$ cat src/rtl/ssp_pkg.sv
// Shared SSP definitions: transmit FSM states and default geometry common
// to the serializer and the transmit FIFO.
package ssp_pkg;

  typedef enum logic [1:0] {
    IDLE  = 2'd0,
    FETCH = 2'd1,
    SYNC  = 2'd2,
    SHIFT = 2'd3
  } ssp_state_e;

  localparam int DEFAULT_DATA_WIDTH  = 8;
  localparam int DEFAULT_HALF_PERIOD = 1;

endpackage

$ cat src/rtl/ssp_tx_serializer_if.sv
// FIFO read side and pad side of the SSP transmitter, grouped as one bundle.
// master = serializer, slave = FIFO plus pad/receiver side.
interface ssp_tx_serializer_if
  import ssp_pkg::*;
#(
  parameter int DATA_WIDTH = DEFAULT_DATA_WIDTH
);
  logic                  start_signal;
  logic [DATA_WIDTH-1:0] TxData;
  logic                  read_cmd;
  logic                  SSPCLKOUT;
  logic                  SSPTXD;
  logic                  SSPFSSOUT;
  logic                  SSPOE_B;

  modport master (
    input  start_signal, TxData,
    output read_cmd, SSPCLKOUT, SSPTXD, SSPFSSOUT, SSPOE_B
  );

  modport slave (
    output start_signal, TxData,
    input  read_cmd, SSPCLKOUT, SSPTXD, SSPFSSOUT, SSPOE_B
  );
endinterface

$ cat src/rtl/ssp_clk_gen.sv
// SSPCLKOUT divider: toggles every HALF_PERIOD PCLK cycles and flags the
// PCLK edge at which SSPCLKOUT falls (the serializer's step).
module ssp_clk_gen
  import ssp_pkg::*;
#(
  parameter int HALF_PERIOD = DEFAULT_HALF_PERIOD
) (
  input  logic PCLK,
  input  logic CLEAR,
  output logic sclk_o,
  output logic step_o
);
  localparam int               DIV_W    = $clog2(HALF_PERIOD) + 1;
  localparam logic [DIV_W-1:0] DIV_LAST = DIV_W'(HALF_PERIOD - 1);

  logic [DIV_W-1:0] div_q, div_d;
  logic             sclk_q, sclk_d;
  logic             wrap_s;

  // Divider next state: wrap and toggle at the end of each half period.
  always_comb begin
    wrap_s = (div_q == DIV_LAST);
    div_d  = div_q;
    sclk_d = sclk_q;
    if (wrap_s) begin
      div_d  = {DIV_W{1'b0}};
      sclk_d = ~sclk_q;
    end else begin
      div_d  = div_q + DIV_W'(1);
    end
  end

  // Divider registers with synchronous clear.
  always_ff @(posedge PCLK) begin
    if (CLEAR) begin
      div_q  <= {DIV_W{1'b0}};
      sclk_q <= 1'b0;
    end else begin
      div_q  <= div_d;
      sclk_q <= sclk_d;
    end
  end

  assign sclk_o = sclk_q;
  assign step_o = wrap_s & sclk_q;
endmodule

$ cat src/rtl/ssp_tx_serializer.sv
// SSP transmit back end: pops words from the TX FIFO and shifts them out MSB
// first with a one-period frame sync, chaining frames with no gap.
module ssp_tx_serializer
  import ssp_pkg::*;
#(
  parameter int DATA_WIDTH  = DEFAULT_DATA_WIDTH,
  parameter int HALF_PERIOD = DEFAULT_HALF_PERIOD
) (
  input  logic                PCLK,
  input  logic                CLEAR,
  ssp_tx_serializer_if.master bus,
  output logic                tx_busy
);
  localparam int               CNT_W    = $clog2(DATA_WIDTH);
  localparam logic [CNT_W-1:0] CNT_TOP  = CNT_W'(DATA_WIDTH - 1);
  localparam logic [CNT_W-1:0] CNT_BIT1 = CNT_W'(2);
  localparam logic [CNT_W-1:0] CNT_BIT0 = CNT_W'(1);
  localparam logic [CNT_W-1:0] CNT_END  = CNT_W'(0);

  ssp_state_e            state_q, state_d;
  logic [CNT_W-1:0]      bitcnt_q, bitcnt_d;
  logic [DATA_WIDTH-1:0] shift_q, shift_d;
  logic [DATA_WIDTH-1:0] hold_q, hold_d;
  logic                  read_q, read_d;
  logic                  txd_q, txd_d;
  logic                  fss_q, fss_d;
  logic                  oe_b_q, oe_b_d;
  logic                  issued_q, issued_d;
  logic                  busy_q, busy_d;
  logic                  step_s, sclk_s, load_s;

  ssp_clk_gen #(.HALF_PERIOD(HALF_PERIOD)) u_clk_gen (
    .PCLK   (PCLK),
    .CLEAR  (CLEAR),
    .sclk_o (sclk_s),
    .step_o (step_s)
  );

  // FSM next state; everything advances only on a step.
  always_comb begin
    state_d  = state_q;
    bitcnt_d = bitcnt_q;
    shift_d  = shift_q;
    hold_d   = hold_q;
    read_d   = read_q;
    txd_d    = txd_q;
    fss_d    = fss_q;
    oe_b_d   = oe_b_q;
    issued_d = issued_q;
    load_s   = 1'b0;
    if (step_s) begin
      case (state_q)
        IDLE: begin
          if (bus.start_signal) begin
            read_d  = 1'b1;
            state_d = FETCH;
          end else begin
            read_d  = 1'b0;
          end
        end
        FETCH: begin
          read_d  = 1'b0;
          fss_d   = 1'b1;
          hold_d  = bus.TxData;
          state_d = SYNC;
        end
        SYNC: load_s = 1'b1;
        SHIFT: begin
          if (bitcnt_q == CNT_END) begin
            if (issued_q) begin
              load_s = 1'b1;
            end else begin
              state_d = IDLE;
              oe_b_d  = 1'b1;
              txd_d   = 1'b0;
              fss_d   = 1'b0;
            end
          end else begin
            bitcnt_d = bitcnt_q - CNT_W'(1);
            shift_d  = {shift_q[DATA_WIDTH-2:0], 1'b0};
            txd_d    = shift_q[DATA_WIDTH-2];
            // Prefetch the next word while bit1 is on the line.
            if ((bitcnt_q == CNT_BIT1) && bus.start_signal) begin
              read_d   = 1'b1;
              issued_d = 1'b1;
            end else if (bitcnt_q == CNT_BIT0) begin
              read_d = 1'b0;
              if (issued_q) begin
                hold_d = bus.TxData;
                fss_d  = 1'b1;
              end else begin
                fss_d  = 1'b0;
              end
            end else begin
              read_d = read_q;
            end
          end
        end
        default: state_d = IDLE;
      endcase
    end else begin
      load_s = 1'b0;
    end
    if (load_s) begin
      state_d  = SHIFT;
      shift_d  = hold_q;
      txd_d    = hold_q[DATA_WIDTH-1];
      oe_b_d   = 1'b0;
      fss_d    = 1'b0;
      bitcnt_d = CNT_TOP;
      issued_d = 1'b0;
    end else begin
      issued_d = issued_d;
    end
    busy_d = (state_d != IDLE);
  end

  // FSM, datapath and output registers with synchronous clear.
  always_ff @(posedge PCLK) begin
    if (CLEAR) begin
      state_q  <= IDLE;
      bitcnt_q <= {CNT_W{1'b0}};
      shift_q  <= {DATA_WIDTH{1'b0}};
      hold_q   <= {DATA_WIDTH{1'b0}};
      read_q   <= 1'b0;
      txd_q    <= 1'b0;
      fss_q    <= 1'b0;
      oe_b_q   <= 1'b1;
      issued_q <= 1'b0;
      busy_q   <= 1'b0;
    end else begin
      state_q  <= state_d;
      bitcnt_q <= bitcnt_d;
      shift_q  <= shift_d;
      hold_q   <= hold_d;
      read_q   <= read_d;
      txd_q    <= txd_d;
      fss_q    <= fss_d;
      oe_b_q   <= oe_b_d;
      issued_q <= issued_d;
      busy_q   <= busy_d;
    end
  end

  assign bus.read_cmd  = read_q;
  assign bus.SSPCLKOUT = sclk_s;
  assign bus.SSPTXD    = txd_q;
  assign bus.SSPFSSOUT = fss_q;
  assign bus.SSPOE_B   = oe_b_q;
  assign tx_busy       = busy_q;
endmodule

$ cat src/flat_wrapper.sv
// flat-port wrapper written by rule: the top's interface ports become plain ports
module ssp_tx_serializer_flat import ssp_pkg::*;
#(
  parameter int DATA_WIDTH  = DEFAULT_DATA_WIDTH,
  parameter int HALF_PERIOD = DEFAULT_HALF_PERIOD
)
  (PCLK, CLEAR, tx_busy, bus_start_signal, bus_TxData, bus_read_cmd, bus_SSPCLKOUT, bus_SSPTXD, bus_SSPFSSOUT, bus_SSPOE_B);
  ssp_tx_serializer_if #(.DATA_WIDTH(DATA_WIDTH)) bus_i ();
  input  logic PCLK;
  input  logic CLEAR;
  output logic tx_busy;
  input wire logic [$bits(bus_i.start_signal)-1:0] bus_start_signal;
  input wire logic [$bits(bus_i.TxData)-1:0] bus_TxData;
  output wire logic [$bits(bus_i.read_cmd)-1:0] bus_read_cmd;
  output wire logic [$bits(bus_i.SSPCLKOUT)-1:0] bus_SSPCLKOUT;
  output wire logic [$bits(bus_i.SSPTXD)-1:0] bus_SSPTXD;
  output wire logic [$bits(bus_i.SSPFSSOUT)-1:0] bus_SSPFSSOUT;
  output wire logic [$bits(bus_i.SSPOE_B)-1:0] bus_SSPOE_B;
  assign bus_i.start_signal = bus_start_signal;
  assign bus_i.TxData = bus_TxData;
  assign bus_read_cmd = bus_i.read_cmd;
  assign bus_SSPCLKOUT = bus_i.SSPCLKOUT;
  assign bus_SSPTXD = bus_i.SSPTXD;
  assign bus_SSPFSSOUT = bus_i.SSPFSSOUT;
  assign bus_SSPOE_B = bus_i.SSPOE_B;
  ssp_tx_serializer #(.DATA_WIDTH(DATA_WIDTH), .HALF_PERIOD(HALF_PERIOD)) u_core (.PCLK(PCLK), .CLEAR(CLEAR), .bus(bus_i), .tx_busy(tx_busy));
endmodule
$ cat config.mk
export PLATFORM = asap7
export DESIGN_NAME = ssp_tx_serializer_flat
export DESIGN_NICKNAME = d
export VERILOG_FILES = /design/src/rtl/ssp_pkg.sv /design/src/rtl/ssp_tx_serializer_if.sv /design/src/rtl/ssp_clk_gen.sv /design/src/rtl/ssp_tx_serializer.sv /design/src/flat_wrapper.sv
export SDC_FILE = /design/constraint.sdc
export NUM_CORES = 1
export LEC_CHECK = 0
export ABC_AREA = 1
export CAP_MARGIN = 40
export CORE_ASPECT_RATIO = 1.1
export CORE_MARGIN = 0.5
export CORE_UTILIZATION = 59
export CORNER = TC
export CTS_CLUSTER_DIAMETER = 8
export DETAILED_ROUTE_END_ITERATION = 7
export DONT_BUFFER_PORTS = 1
export PLACE_DENSITY = 0.77
export SYNTH_ARGS = -nofsm -noshare
export SYNTH_HDL_FRONTEND = slang
export SYNTH_HIERARCHICAL = 1
export SYNTH_MINIMUM_KEEP_SIZE = 0
export SYNTH_SLANG_ARGS = --single-unit
$ cat constraint.sdc
# times in ps, capacitances in fF
create_clock -name PCLK -period 350 [get_ports PCLK]
set_input_delay 70 -clock PCLK [delete_from_list [all_inputs] [get_ports PCLK]]
set_output_delay 70 -clock PCLK [all_outputs]
set_load 10 [all_outputs]
=== Word level (Yosys, flattened, before mapping) ===
Index checks and enable logic that the tools add are counted.

* Flip-flop bits (word level): 28
* Output and inout port bits: 6

* Reductions and logical operators: 18
* Equality and inequality tests: 16
* Add/subtract/negate cells: 2
* Bitwise logic cells: 4
* Mux-type cells: 42

{| class="wikitable"
|+ Operator list
! kind !! count
|-
| $mux 8 || 4
|-
| $mux 7 || 4
|-
| $mux 1 || 20
|-
| $pmux 8 s2 || 1
|-
| $mux 3 || 4
|-
| $reduce_and 4->1 || 3
|-
| $mux 2 || 5
|-
| $reduce_bool 2->1 || 5
|-
| $ne 2x1->1 const B || 3
|-
| $ne 2x2->1 const B || 3
|-
| $ne 3x1->1 const B || 2
|-
| $ne 3x3->1 const B || 2
|-
| $pmux 2 s3 || 1
|-
| $reduce_and 3->1 || 2
|-
| $reduce_and 6->1 || 1
|-
| $reduce_and 5->1 || 1
|-
| $eq 2x2->1 const B || 2
|-
| $pmux 1 s2 || 2
|-
| $reduce_or 2->1 || 2
|-
| $eq 3x1->1 const B || 1
|-
| $eq 3x2->1 const B || 1
|-
| $logic_not 3->1 || 1
|-
| $ne 3x2->1 const B || 1
|-
| $not 1->1 || 3
|-
| other kinds (8) || 8
|}

=== Longest topological paths before layout ===
Gate-level depths: netlist of run 1.

* Depth after elaboration: 6
* Gate-level depth with buffers: 9

=== Cells and area by module ===
The synthesis of run 1 kept the hierarchy.

{| class="wikitable"
|+ Modules (own cells, without submodules)
! module !! instances !! sequential area each (µm²) !! cells each !! area each (µm²)
|-
| ssp_tx_serializer || 1 || 7.582 || 174 || 22.526
|-
| ssp_clk_gen || 1 || 0.583 || 10 || 1.312
|}

=== Least setup slack after synthesis of run 1 ===
Ideal clock, no wire load.

* Kind: register to register
* From: register u_core.u_clk_gen.div_q
* To: register u_core.busy_q (netlist: u_core/tx_busy)
* Stages on the path, launching flop included: 10
* Required time: 329.3 ps
* Arrival: 246.2 ps
* Setup slack: 83.1 ps
* Period minus slack after synthesis: 266.9 ps
* Cells stage by stage: DFFHQNx1 -> INVx2 -> NOR2x1 -> BUFx2 -> INVx1 -> NOR2x1 -> INVx1 -> AOI21x1 -> OAI21x1 -> NAND2x1

* Longest elaborated chain between the ends: 5

{| class="wikitable"
|+ RTL lines
! item !! line !! RTL
|-
| from (decl) || ssp_clk_gen.sv:16 || <nowiki>logic [DIV_W-1:0] div_q, div_d;</nowiki>
|-
| from (signal assigned) || ssp_clk_gen.sv:36 || <nowiki>div_q <= {DIV_W{1'b0}};</nowiki>
|-
| from (signal assigned) || ssp_clk_gen.sv:39 || <nowiki>div_q <= div_d;</nowiki>
|-
| $not 1->1 (no source line) * || - ||
|-
| $and 1x1->1 * || ssp_clk_gen.sv:45 || <nowiki>assign step_o = wrap_s & sclk_q;</nowiki>
|-
| net u_core.step_s || ssp_tx_serializer.sv:30 || <nowiki>logic step_s, sclk_s, load_s;</nowiki>
|-
| $mux 2 / $mux 1 (equally long branches) || ssp_tx_serializer.sv:51 || <nowiki>if (step_s) begin</nowiki>
|-
| $mux 2 * || ssp_tx_serializer.sv:104 || <nowiki>if (load_s) begin</nowiki>
|-
| $reduce_bool 2->1 * || ssp_tx_serializer.sv:115 || <nowiki>busy_d = (state_d != IDLE);</nowiki>
|-
| to (signal assigned) || ssp_tx_serializer.sv:141 || <nowiki>busy_q <= busy_d;</nowiki>
|-
| to (decl) || ssp_tx_serializer.sv:29 || <nowiki>logic busy_q, busy_d;</nowiki>
|}

The timed path passes the listed nets; every way through them passes the cells marked *.
A chain may end at the register's enable or synchronous reset.

=== Final worst setup path of run 1 ===
* From: register u_core.u_clk_gen.sclk_q (netlist: u_core/u_clk_gen/sclk_o)
* To: register u_core.bitcnt_q[1]

* Longest elaborated chain between the ends: 4

{| class="wikitable"
|+ RTL lines
! item !! line !! RTL
|-
| from (decl) || ssp_clk_gen.sv:17 || <nowiki>logic sclk_q, sclk_d;</nowiki>
|-
| from (signal assigned) || ssp_clk_gen.sv:40 || <nowiki>sclk_q <= sclk_d;</nowiki>
|-
| $and 1x1->1 * || ssp_clk_gen.sv:45 ||
|-
| net u_core.step_s || ssp_tx_serializer.sv:30 ||
|-
| $mux 1 || ssp_tx_serializer.sv:51 ||
|-
| $ne 2x1->1 (no source line) / $reduce_bool 2->1 (equally long branches) || - ||
|-
| $reduce_and 3->1 (no source line) || - ||
|-
| to (signal assigned) || ssp_tx_serializer.sv:122 || <nowiki>bitcnt_q <= {CNT_W{1'b0}};</nowiki>
|-
| to (signal assigned) || ssp_tx_serializer.sv:133 || <nowiki>bitcnt_q <= bitcnt_d;</nowiki>
|-
| to (decl) || ssp_tx_serializer.sv:21 || <nowiki>logic [CNT_W-1:0] bitcnt_q, bitcnt_d;</nowiki>
|}

Marks and branches as above.

==> results of run 1 <==
-- through the flow --
step           util, %  total power, µW  cells
2_1_floorplan        -              114    184
4_1_cts           64.5              154    232
5_1_grt           64.5              157    232
6_report          64.5              153    232
3_5_place_dp      63.4              114    227
3_3_place_gp      63.4              114    227
-- Yosys cell counts --
| cell type | n |
|---|---|
| DFFHQNx1 | 28 |
| NOR3x1 | 1 |
| AND4x1 | 1 |
| NAND2x2 | 2 |
| AND2x2 | 2 |
| TIELOx1 | 1 |
| OAI21x1 | 23 |
| OA21x2 | 9 |
| NOR2x2 | 11 |
| BUFx2 | 4 |
| BUFx3 | 3 |
| AOI22x1 | 7 |
| AO21x1 | 3 |
| BUFx6f | 1 |
| NOR2x1 | 20 |
| OR2x2 | 1 |
| INVx4 | 1 |
| AOI21x1 | 19 |
| NAND2x1 | 19 |
| INVx2 | 2 |
| INVx3 | 2 |
| NAND3x2 | 1 |
| INVx1 | 19 |
| OR3x1 | 3 |
| BUFx12f | 1 |
-- flip-flops by register name, summed over array words and instances, names as in the netlist, 2 cells and up --
register and count:
u_core/shift_q 7, u_core/bitcnt_q 3, u_core/hold_q 8, u_core/state_q 2
-- critical path, delay by kind of cell, from the launching register on --
family,cells,cell delay (ps)
buffers and inverters,1,41
AO/OA/AOI/OAI,2,31
flip-flops,1,79
AND/OR/NAND/NOR,4,124
-- final timing paths --
| check | from | to | slack, ps |
|---|---|---|---|
| worst min-delay path | CLEAR | u_core/bus.SSPOE_B | 11 |
| worst min register to register | u_core/hold_q[0] | u_core/hold_q[0] | 66 |
| worst max-delay path | u_core/u_clk_gen/sclk_o | u_core/bitcnt_q[1] | 58 |
| worst max register to register | u_core/u_clk_gen/sclk_o | u_core/bitcnt_q[1] | 58 |
-- where the power goes --
group | switching, µW | leakage, µW | internal, µW
sequential | 1.61 | 0.00615 | 95.4
combinational | 9.87 | 0.0157 | 3.56
clock | 28.8 | 0.000341 | 14.1
total | 40.3 | 0.0222 | 113
-- final cells by class --
| type | instances | share of cell area, % |
|---|---|---|
| Clock buffer | 4 | 1.34 |
| Tap cell | 48 | 5.59 |
| Multi-Input combinational cell | 122 | 53.9 |
| Inverter | 24 | 4.72 |
| Timing Repair Buffer | 5 | 1.69 |
| Sequential cell | 28 | 32.6 |
| Tie cell | 1 | 0.175 |
-- logic make-up after synthesis --
family	Yosys count	share of synthesized area, %
AO/OA/AOI/OAI	61	29.8
AND/OR/NAND/NOR	61	26.8
buffers and inverters	33	8.99
flip-flops	28	34.3
other	1	0.183
-- layer usage --
metal / GRT usage [%] / share of wire, % / vias to the layer above
M1: - / - / 590
M2: 19.7 / 40 / 767
M3: 17.7 / 51 / 55
M4: 1.79 / 5.4 / 10
M5: 3.62 / 3.3 / 0
M6: 0 / 0 / 0
M7: 0 / 0 / -
-- repair_timing --
action / 4_1_cts / 5_1_grt
resized for setup: 0 / 0
hold buffers: 1 / 0
hold endpoints to repair: 3 / 0
==> summary.md, run 1 <==
| Metric | Value |
|---|---|
| Post-route antenna net violation count | `0` |
| Synth unique cells | `25` |
| Worst-path clk slew | `47 ps` |
| Crit path cell chain | `NOR2x1 > BUFx3 > NAND2x1 > NOR2x2 > NAND2x1 > OAI21x1 > AOI21x1` |
| CP endpoint kind | `flop` |
| Crit-path max FO | `9` |
| Hold slack | `around 11 ps` |
| Ys Warns | `34` |
| Max incr delay on CP | `roughly 79 ps` |
| Dominant cell type by area after synthesis | `DFFHQNx1` |
| RSZ-0062 raised after global routing | `no` |
| Drt pass-1 iters | `2` |
| LEAKAGE | `between 0.02 and 0.025 µW` |
| Length of routed M3 wiring | `about 170 µm` |
| Max cap viols | `0` |
| Required @ worst endpoint | `387 ps` |
| Design Area, Final | `25.0 µm²` |
| M2 wire length | `133 µm` |
| Overall via count from detail_route | `about 1400` |
| Die area | `~54 µm²` |
| CP Launch Type | `flop` |
| CTS tree | `built` |
| IO Pins | `17` |
| Final hold violations | `0` |
| Final wirelength | `between 300 and 400 µm` |
| DRC Markers | `0` |
| Dpl ws | `about 64 ps` |
| CTS root buffer | `BUFx2` |
| Number of global-route vias before repair | `about 1400` |
| Seq cells post-synth | `28` |
| Setup TNS | `0 ps` |
| Pins over their slew limit | `0` |
| Total GRT Usage | `between 8 and 9%` |
| Avg WL per Cell | `roughly 1.4 µm` |
| Syn_area_per_cell | `about 0.13 µm²` |
| Sink Count | `28` |
| Commonest non-fill, non-tap cell in the layout | `DFFHQNx1` |
| Sequential Area | `8.16 µm²` |
| Row count | `24` |
| M4 Wirelength | `18 µm` |
| Arrival @ worst endpoint | `between 300 and 400 ps` |
| Vias/cell | `6.13` |
| Share of the synthesized area in the top cell type | `about a third` |
| Overflow after GRT | `0` |
| Seq/Total Area, Yosys | `between 30% and 40%` |
| Most used cell, CP | `NAND2x1` |
| Final worst slack | `between 50 and 60 ps` |
| Slew margin rel. | `between 60% and 70%` |
| Cells after Synth | `approximately 180` |
| Max IR drop VDD | `1390 µV` |
| Setup Buffers After CTS | `0` |
| Synth Net Count | `roughly 200` |
| I/O Buffers | `0` |
| Longest Clk Path Bufs | `2` |
| PD cells | `between 6000 and 7000 nW/µm²` |
| Reg2reg path depth | `7` |
| Placer Congestion | `slightly above 0.5` |
| Placement Cell Area | `roughly 25 µm²` |
| Starting Density | `61.4%` |
| H-Tree Depth | `1` |
| Final net count | `slightly below 200` |
| Setup CP Type | `reg2reg` |
| Final period utilization | `83.5%` |
| DP HPWL | `approximately 270 µm` |
| Cell area after synthesis | `between 20 and 25 µm²` |
| Crit path max-delay cell type | `DFFHQNx1` |
| Core Region | `slightly below 40 µm²` |
| Final setup viols | `0` |
| Share of layout cells above drive strength 1 | `a little over a fifth` |
| Clk_skew | `4.77 ps` |
| HP Class | `in2reg` |
| Ranking of synthesized cells by area | `DFFHQNx1 34%, OAI21x1 11%, AOI21x1 9.3%` |
| First-pass GRT wire length | `around 590 µm` |
| Die Width | `a little over 7 µm` |
| DR iter-0 viols | `21` |
| Area delta synth->final | `5.02%` |
| Ant diodes | `0` |
| Fill cell count | `226` |
| Commonest cells after routing, fill and taps aside | `28 x DFFHQNx1, 23 x OAI21x1, 20 x NOR2x1` |
| Tmin final | `between 200 and 300 ps` |
| Worst skew pair latency | `53 ps` |
| Area of the multi-input gates | `between 10 and 15 µm²` |
| FMAX | `approximately 3.4 GHz` |
| WHS Path Cells | `1` |
| Worst Tran Pin Value | `about 110 ps` |
| Num CTS Buffers | `3` |
| Status | `finished, final reports clean` |
| Largest net degree at the start of global routing | `18` |
| Die Ht | `around 7.7 µm` |
Power figures use the tool's default switching activity.
==> inputs of run 2 (changes only) <==
- CORE_UTILIZATION: 59 -> 56
- clock period: 350 -> 245 ps (I/O delays scaled with it)
==> run 2 against run 1 <==
Clock skew is 0.96 ps higher. Sequential share of layout area is 3.5 points lower. Register-to-register slack worse by 53 ps. Design area is 13% higher. Combinational power is 110% higher. Critical path depth stayed put. Setup slack worse by 53 ps. Fmax is 22% higher. Critical path type unchanged. Largest power group unchanged.
==> summary.md, run 2 (synthesized netlist as in run 1, its figures left out) <==
| Metric | Value |
|---|---|
| Status | `finished, final reports clean` |
| DP Cell Count | `240` |
| Final net count | `227` |
| Commonest non-fill, non-tap cell in the layout | `DFFHQNx1` |
| WHS Path Cells | `2` |
| Hold endpoint | `u_core/hold_q[0]` |
| Post-layout util | `roughly 68%` |
| Fill cell count | `200` |
| Hold path start | `bus_TxData[0]` |
| Worst skew pair latency | `~53 ps` |
| Hold slack | `just under 10 ps` |
| Die Ht | `~7.8 µm` |
| Starting Density | `57.4%` |
| Required @ worst endpoint | `286 ps` |
| Longest Clk Path Bufs | `2` |
| DP HPWL | `about 290 µm` |
| Final period utilization | `between 90% and 100%` |
| Placer Congestion | `around 0.5` |
| Die Width | `approximately 7.2 µm` |
| Clk network pwr share | `27.1%` |
| Core Region | `roughly 42 µm²` |
| Max cap viols | `0` |
| Flop pwr share | `around three fifths` |
| CP endpoint kind | `flop` |
| First-pass GRT wire length | `636 µm` |
| Clk_skew | `between 5 and 6 ps` |
| Post-Layout Cell Count | `approximately 270` |
| Overall via count from detail_route | `roughly 1600` |
| Max incr delay on CP | `86 ps` |
| HP Class | `in2reg` |
| Flop-to-flop setup slack | `5 ps` |
| Max reg flops | `8` |
| Most used cell, CP | `NOR2x2` |
| Avg WL per Cell | `around 1.5 µm` |
| Row count | `25` |
| Largest net degree at the start of global routing | `18` |
| Sink Count | `28` |
| Num CTS Buffers | `3` |
| IO Pins | `17` |
| Reg2reg path depth | `7` |
| I/O Buffers | `0` |
| Area delta synth->final | `18.5%` |
| LEAKAGE | `between 0.02 and 0.03 µW` |
| CTS root buffer | `BUFx2` |
| Crit-path max FO | `8` |
| Share of layout cells above drive strength 1 | `a little over a third` |
| Post-route antenna net violation count | `0` |
| DRC Markers | `0` |
| Critical R2R Launch | `u_core/state_q[1]` |
| Commonest cells after routing, fill and taps aside | `25 x DFFHQNx1, 23 x OAI21x1, 21 x BUFx3, 19 x AOI21x1` |
| Final worst slack | `4.63 ps` |
| Sequential Area | `roughly 8.2 µm²` |
| Worst Tran Pin Value | `roughly 110 ps` |
| Arrival @ worst endpoint | `282 ps` |
| H-Tree Depth | `1` |
| Final setup viols | `0` |
| Top delay family on crit path | `flip-flops` |
| Reg-to-reg endpoint | `u_core/shift_q[2]` |
| Worst-path clk slew | `between 40 and 50 ps` |
| Max IR drop VDD | `2250 µV` |
| Pins over their slew limit | `0` |
| Sw Ratio | `between 20% and 30%` |
| Biggest regs | `u_core/hold_q: 8 flops, u_core/shift_q: 7 flops, u_core/bitcnt_q: 3 flops` |
| DR iter-0 viols | `17` |
| Ant diodes | `0` |
| Overflow after GRT | `0` |
| CTS tree | `built` |
| PD cells | `8070 nW/µm²` |
| Logic pwr share | `around an eighth` |
| Dpl ws | `-5.63 ps` |
| Number of global-route vias before repair | `1543` |
| Final hold violations | `0` |
| FMAX | `4.16 GHz` |
| Drt pass-1 iters | `2` |
| Power Internal | `~170 µW` |
| CP bufs+invs | `2` |
| Crit path max-delay cell type | `DFFHQNx2` |
| Switching power | `between 60 and 70 µW` |
| Reg with most FFs | `u_core/hold_q` |
| Die area | `approximately 57 µm²` |
| Total GRT Usage | `around 8.9%` |
| Crit path cell chain | `NOR2x2 > INVx3 > OAI21x1 > BUFx4f > AOI22x1 > NOR2x1 > NOR2x2` |
| Slew margin rel. | `66.4%` |
| CP Launch Type | `flop` |
| Tmin final | `240 ps` |
| Vias/cell | `6.17` |
| RSZ-0062 raised after global routing | `no` |
| Final wirelength | `slightly above 400 µm` |
| Setup CP Type | `reg2reg` |
| Area of the multi-input gates | `around 14 µm²` |
[run 2: worst reg2reg max path: cells and delay by family, from the launching register on]
kind / cells / stage delay, ps
AO/OA/AOI/OAI: 2 / 40
AND/OR/NAND/NOR: 3 / 58
flip-flops: 1 / 86
buffers and inverters: 2 / 45
[run 2: stage by stage]
step           setup TNS [ps]  instance area (µm²)  power [µW]
2_1_floorplan            -158                 24.0         164
3_3_place_gp            -1.46                 25.8         166
3_5_place_dp            -34.3                 25.8         166
4_1_cts                     0                 27.2         227
5_1_grt                     0                 28.2         232
6_report                    0                 28.2         228
[run 2: worst max-delay path by stage]
stage | startpoint | slack, ps | to | cells after the start
floorplan | u_core/state_q[0] | -12 | u_core/bus.SSPFSSOUT | 7
global placement | u_core/state_q[1] | -0.6 | u_core/bitcnt_q[1] | 6
detailed placement | u_core/state_q[1] | -6 | u_core/shift_q[2] | 7
CTS | u_core/state_q[1] | 2 | u_core/shift_q[5] | 6
global route | u_core/bitcnt_q[0] | 0.6 | u_core/shift_q[6] | 8
finish | u_core/state_q[1] | 5 | u_core/shift_q[2] | 7
[run 2: power groups by stage]
stage / logic (µW) / registers (µW) / clock network (µW)
after global routing: 29.1 / 138 / 64.3
after CTS: 27.2 / 138 / 61.4
after detailed placement: 21.8 / 144 / 0
after global placement: 21.5 / 144 / 0
final: 28.1 / 138 / 61.9
after floorplan: 19.5 / 145 / 0
[run 2: repair_timing]
| action | 4_1_cts | 5_1_grt |
|---|---|---|
| hold endpoints to repair | 13 | 0 |
| hold buffers | 9 | 0 |
| setup buffers | 3 | 8 |
| pin swaps | 0 | 3 |
| resized for setup | 3 | 4 |
| setup endpoints to repair | 11 | 15 |
| cloned | 0 | 1 |
[run 2: layout make-up]
class                           instances  area share, %
Clock buffer                            4           1.19
Inverter                               24           4.23
Multi-Input combinational cell        123           48.9
Sequential cell                        28           29.1
Tap cell                               50           5.16
Tie cell                                1          0.155
Timing Repair Buffer                   35           11.3
[run 2: layer usage]
metal / vias to the layer above / track usage (%) / routed length [µm]
M7: - / 0 / 0
M6: 0 / 0 / 0
M5: 0 / 1.61 / 6
M4: 11 / 1.83 / 25
M3: 77 / 20.3 / 223
M2: 895 / 18.9 / 147
M1: 653 / - / -
==> inputs of run 3 (changes only) <==
- SETUP_SLACK_MARGIN: unset -> 10.0
==> run 3 against run 2 <==
The run now ends with negative hold slack unresolved. Clock skew shrank 0.31 ps. Setup slack gained 4.3 ps. Die area is the same. Fmax grew 1.8%. Combinational power shrank 6%. Non-clock buffer count shrank 1. Clock-buffer cell count shrank 1. Largest power group unchanged.
==> summary.md, run 3 (synthesized netlist as in run 1, its figures left out) <==
| Metric | Value |
|---|---|
| Status | `finished with violations` |
| Failing checks | `negative hold slack` |
| Worst-path clk slew | `around 46 ps` |
| IO Pins | `17` |
| Ant diodes | `0` |
| Final hold violations | `11` |
| Pins over their slew limit | `0` |
| Pwr Total | `around 220 µW` |
| Commonest cells after routing, fill and taps aside | `26 x DFFHQNx1, 23 x OAI21x1, 19 x AOI21x1, 18 x NOR2x1` |
| Die area | `between 50 and 60 µm²` |
| Largest net degree at the start of global routing | `15` |
| Post-route antenna net violation count | `0` |
| Number of global-route vias before repair | `between 1500 and 2000` |
| DP Cell Count | `roughly 240` |
| Clk_skew | `about 5.4 ps` |
| Core Region | `slightly above 40 µm²` |
| Biggest regs | `u_core/hold_q: 8 flops, u_core/shift_q: 7 flops, u_core/bitcnt_q: 3 flops` |
| Total GRT Usage | `approximately a tenth` |
| RSZ-0062 raised after global routing | `yes` |
| Tmin final | `236 ps` |
| Final worst slack | `8.93 ps` |
| Setup TNS | `0 ps` |
| Dpl ws | `-9.93 ps` |
| Overall via count from detail_route | `around 1500` |
| I/O Buffers | `0` |
| Row count | `25` |
| Worst Tran Pin Value | `108 ps` |
| Area delta synth->final | `18.8%` |
| Max reg flops | `8` |
| Share of layout cells above drive strength 1 | `37.1%` |
| Final setup viols | `0` |
| Crit-path max FO | `8` |
| Starting Density | `57.4%` |
| Slew margin rel. | `between 60% and 70%` |
| CP Launch Type | `flop` |
| Final net count | `about 230` |
| Max cap viols | `0` |
| Required @ worst endpoint | `285 ps` |
| Final period utilization | `96.4%` |
| Fill cell count | `~220` |
| Num CTS Buffers | `3` |
| Final wirelength | `around 380 µm` |
| Post-Layout Cell Count | `approximately 260` |
| Arrival @ worst endpoint | `around 280 ps` |
| Worst skew pair latency | `52 ps` |
| HP Class | `in2reg` |
| Hold_buf cts | `10` |
| Vias/cell | `approximately 5.9` |
| FMAX | `between 4 and 5 GHz` |
| CP endpoint kind | `flop` |
| Longest Clk Path Bufs | `2` |
| First-pass GRT wire length | `around 660 µm` |
| Avg WL per Cell | `1.45 µm` |
| Die Ht | `slightly below 8 µm` |
| CTS root buffer | `BUFx2` |
| Reg with most FFs | `u_core/hold_q` |
| PD cells | `between 7000 and 8000 nW/µm²` |
| Commonest non-fill, non-tap cell in the layout | `DFFHQNx1` |
| DP HPWL | `283 µm` |
| Sink Count | `28` |
| Max IR drop VDD | `between 1500 and 2000 µV` |
| DR iter-0 viols | `30` |
| Placer Congestion | `just over 0.5` |
| CTS tree | `built` |
| Overflow after GRT | `0` |
| LEAKAGE | `~0.029 µW` |
| Die Width | `roughly 7.2 µm` |
| Hold slack | `-20.1 ps` |
| DRC Markers | `0` |
| Drt pass-1 iters | `3` |
| H-Tree Depth | `1` |
| Setup CP Type | `reg2reg` |
-- run 3: changes by cell type in the layout (fill, tap and decap cells not counted) --
cell,previous run,this run
BUFx2,12,13
BUFx3,21,17
BUFx4f,2,1
BUFx6f,4,6
DFFHQNx1,25,26
DFFHQNx2,3,2
INVx1,18,17
INVx2,3,4
NAND2x1,18,15
NAND2x2,4,7
-- run 3: where the power goes --
part           switching [µW]  internal (µW)  leakage, µW
combinational            16.6           9.84       0.0222
clock                    39.2           12.9     0.000205
sequential               1.47            136      0.00625
-- run 3: final timing paths --
kind	startpoint	to	slack, ps	cells after the start
min reg2reg	u_core/hold_q[0]	u_core/hold_q[0]	66	2
max	u_core/state_q[1]	u_core/shift_q[4]	9	8
min	CLEAR	u_core/bus.SSPTXD	-20	1
max reg2reg	u_core/state_q[1]	u_core/shift_q[4]	9	8
-- run 3: repair_timing --
item,CTS,global route
cloned,1,0
setup buffers,6,5
setup endpoints to repair,21,22
endpoints found under the hold margin,13,11
pin swaps,2,12
gates resized for setup,3,6
-- run 3: area by class of cell --
class / count / area [µm²] / area share [%]
timing repair buffer: 34 / 3.21 / 11.3
sequential: 28 / 8.19 / 28.9
clock buffer: 3 / 0.219 / 0.772
tie: 1 / 0.0437 / 0.154
multi-input combinational: 123 / 14.0 / 49.4
tap: 50 / 1.46 / 5.15
inverter: 24 / 1.21 / 4.27
-- run 3: through the flow --
stage                     instance area, µm²  hold WS (ps)  util, %
final                                   28.3         -20.1     68.1
after global routing                    28.3         -22.3     68.1
after CTS                               27.5         -20.9     66.3
after detailed placement                25.8          45.1     62.0
after global placement                  25.8          45.3     62.0
after floorplan                         24.1          57.9        -
-- run 3: critical path: stages, from the launching register on --
cell and delay, ps:
DFFHQNx2 71, BUFx6f 26, NOR2x2 18, INVx2 10, OAI21x1 21, NAND2x2 26, NOR2x1 20, NOR2x1 18
NOR2x2 11
-- run 3: layer usage --
layer	wire, µm	vias to the layer above	global-route usage [%]
M1	-	650	-
M2	139	814	19.8
M3	207	63	20.6
M4	24	12	1.90
M5	10	0	2.82
M6	0	0	0
M7	0	-	0
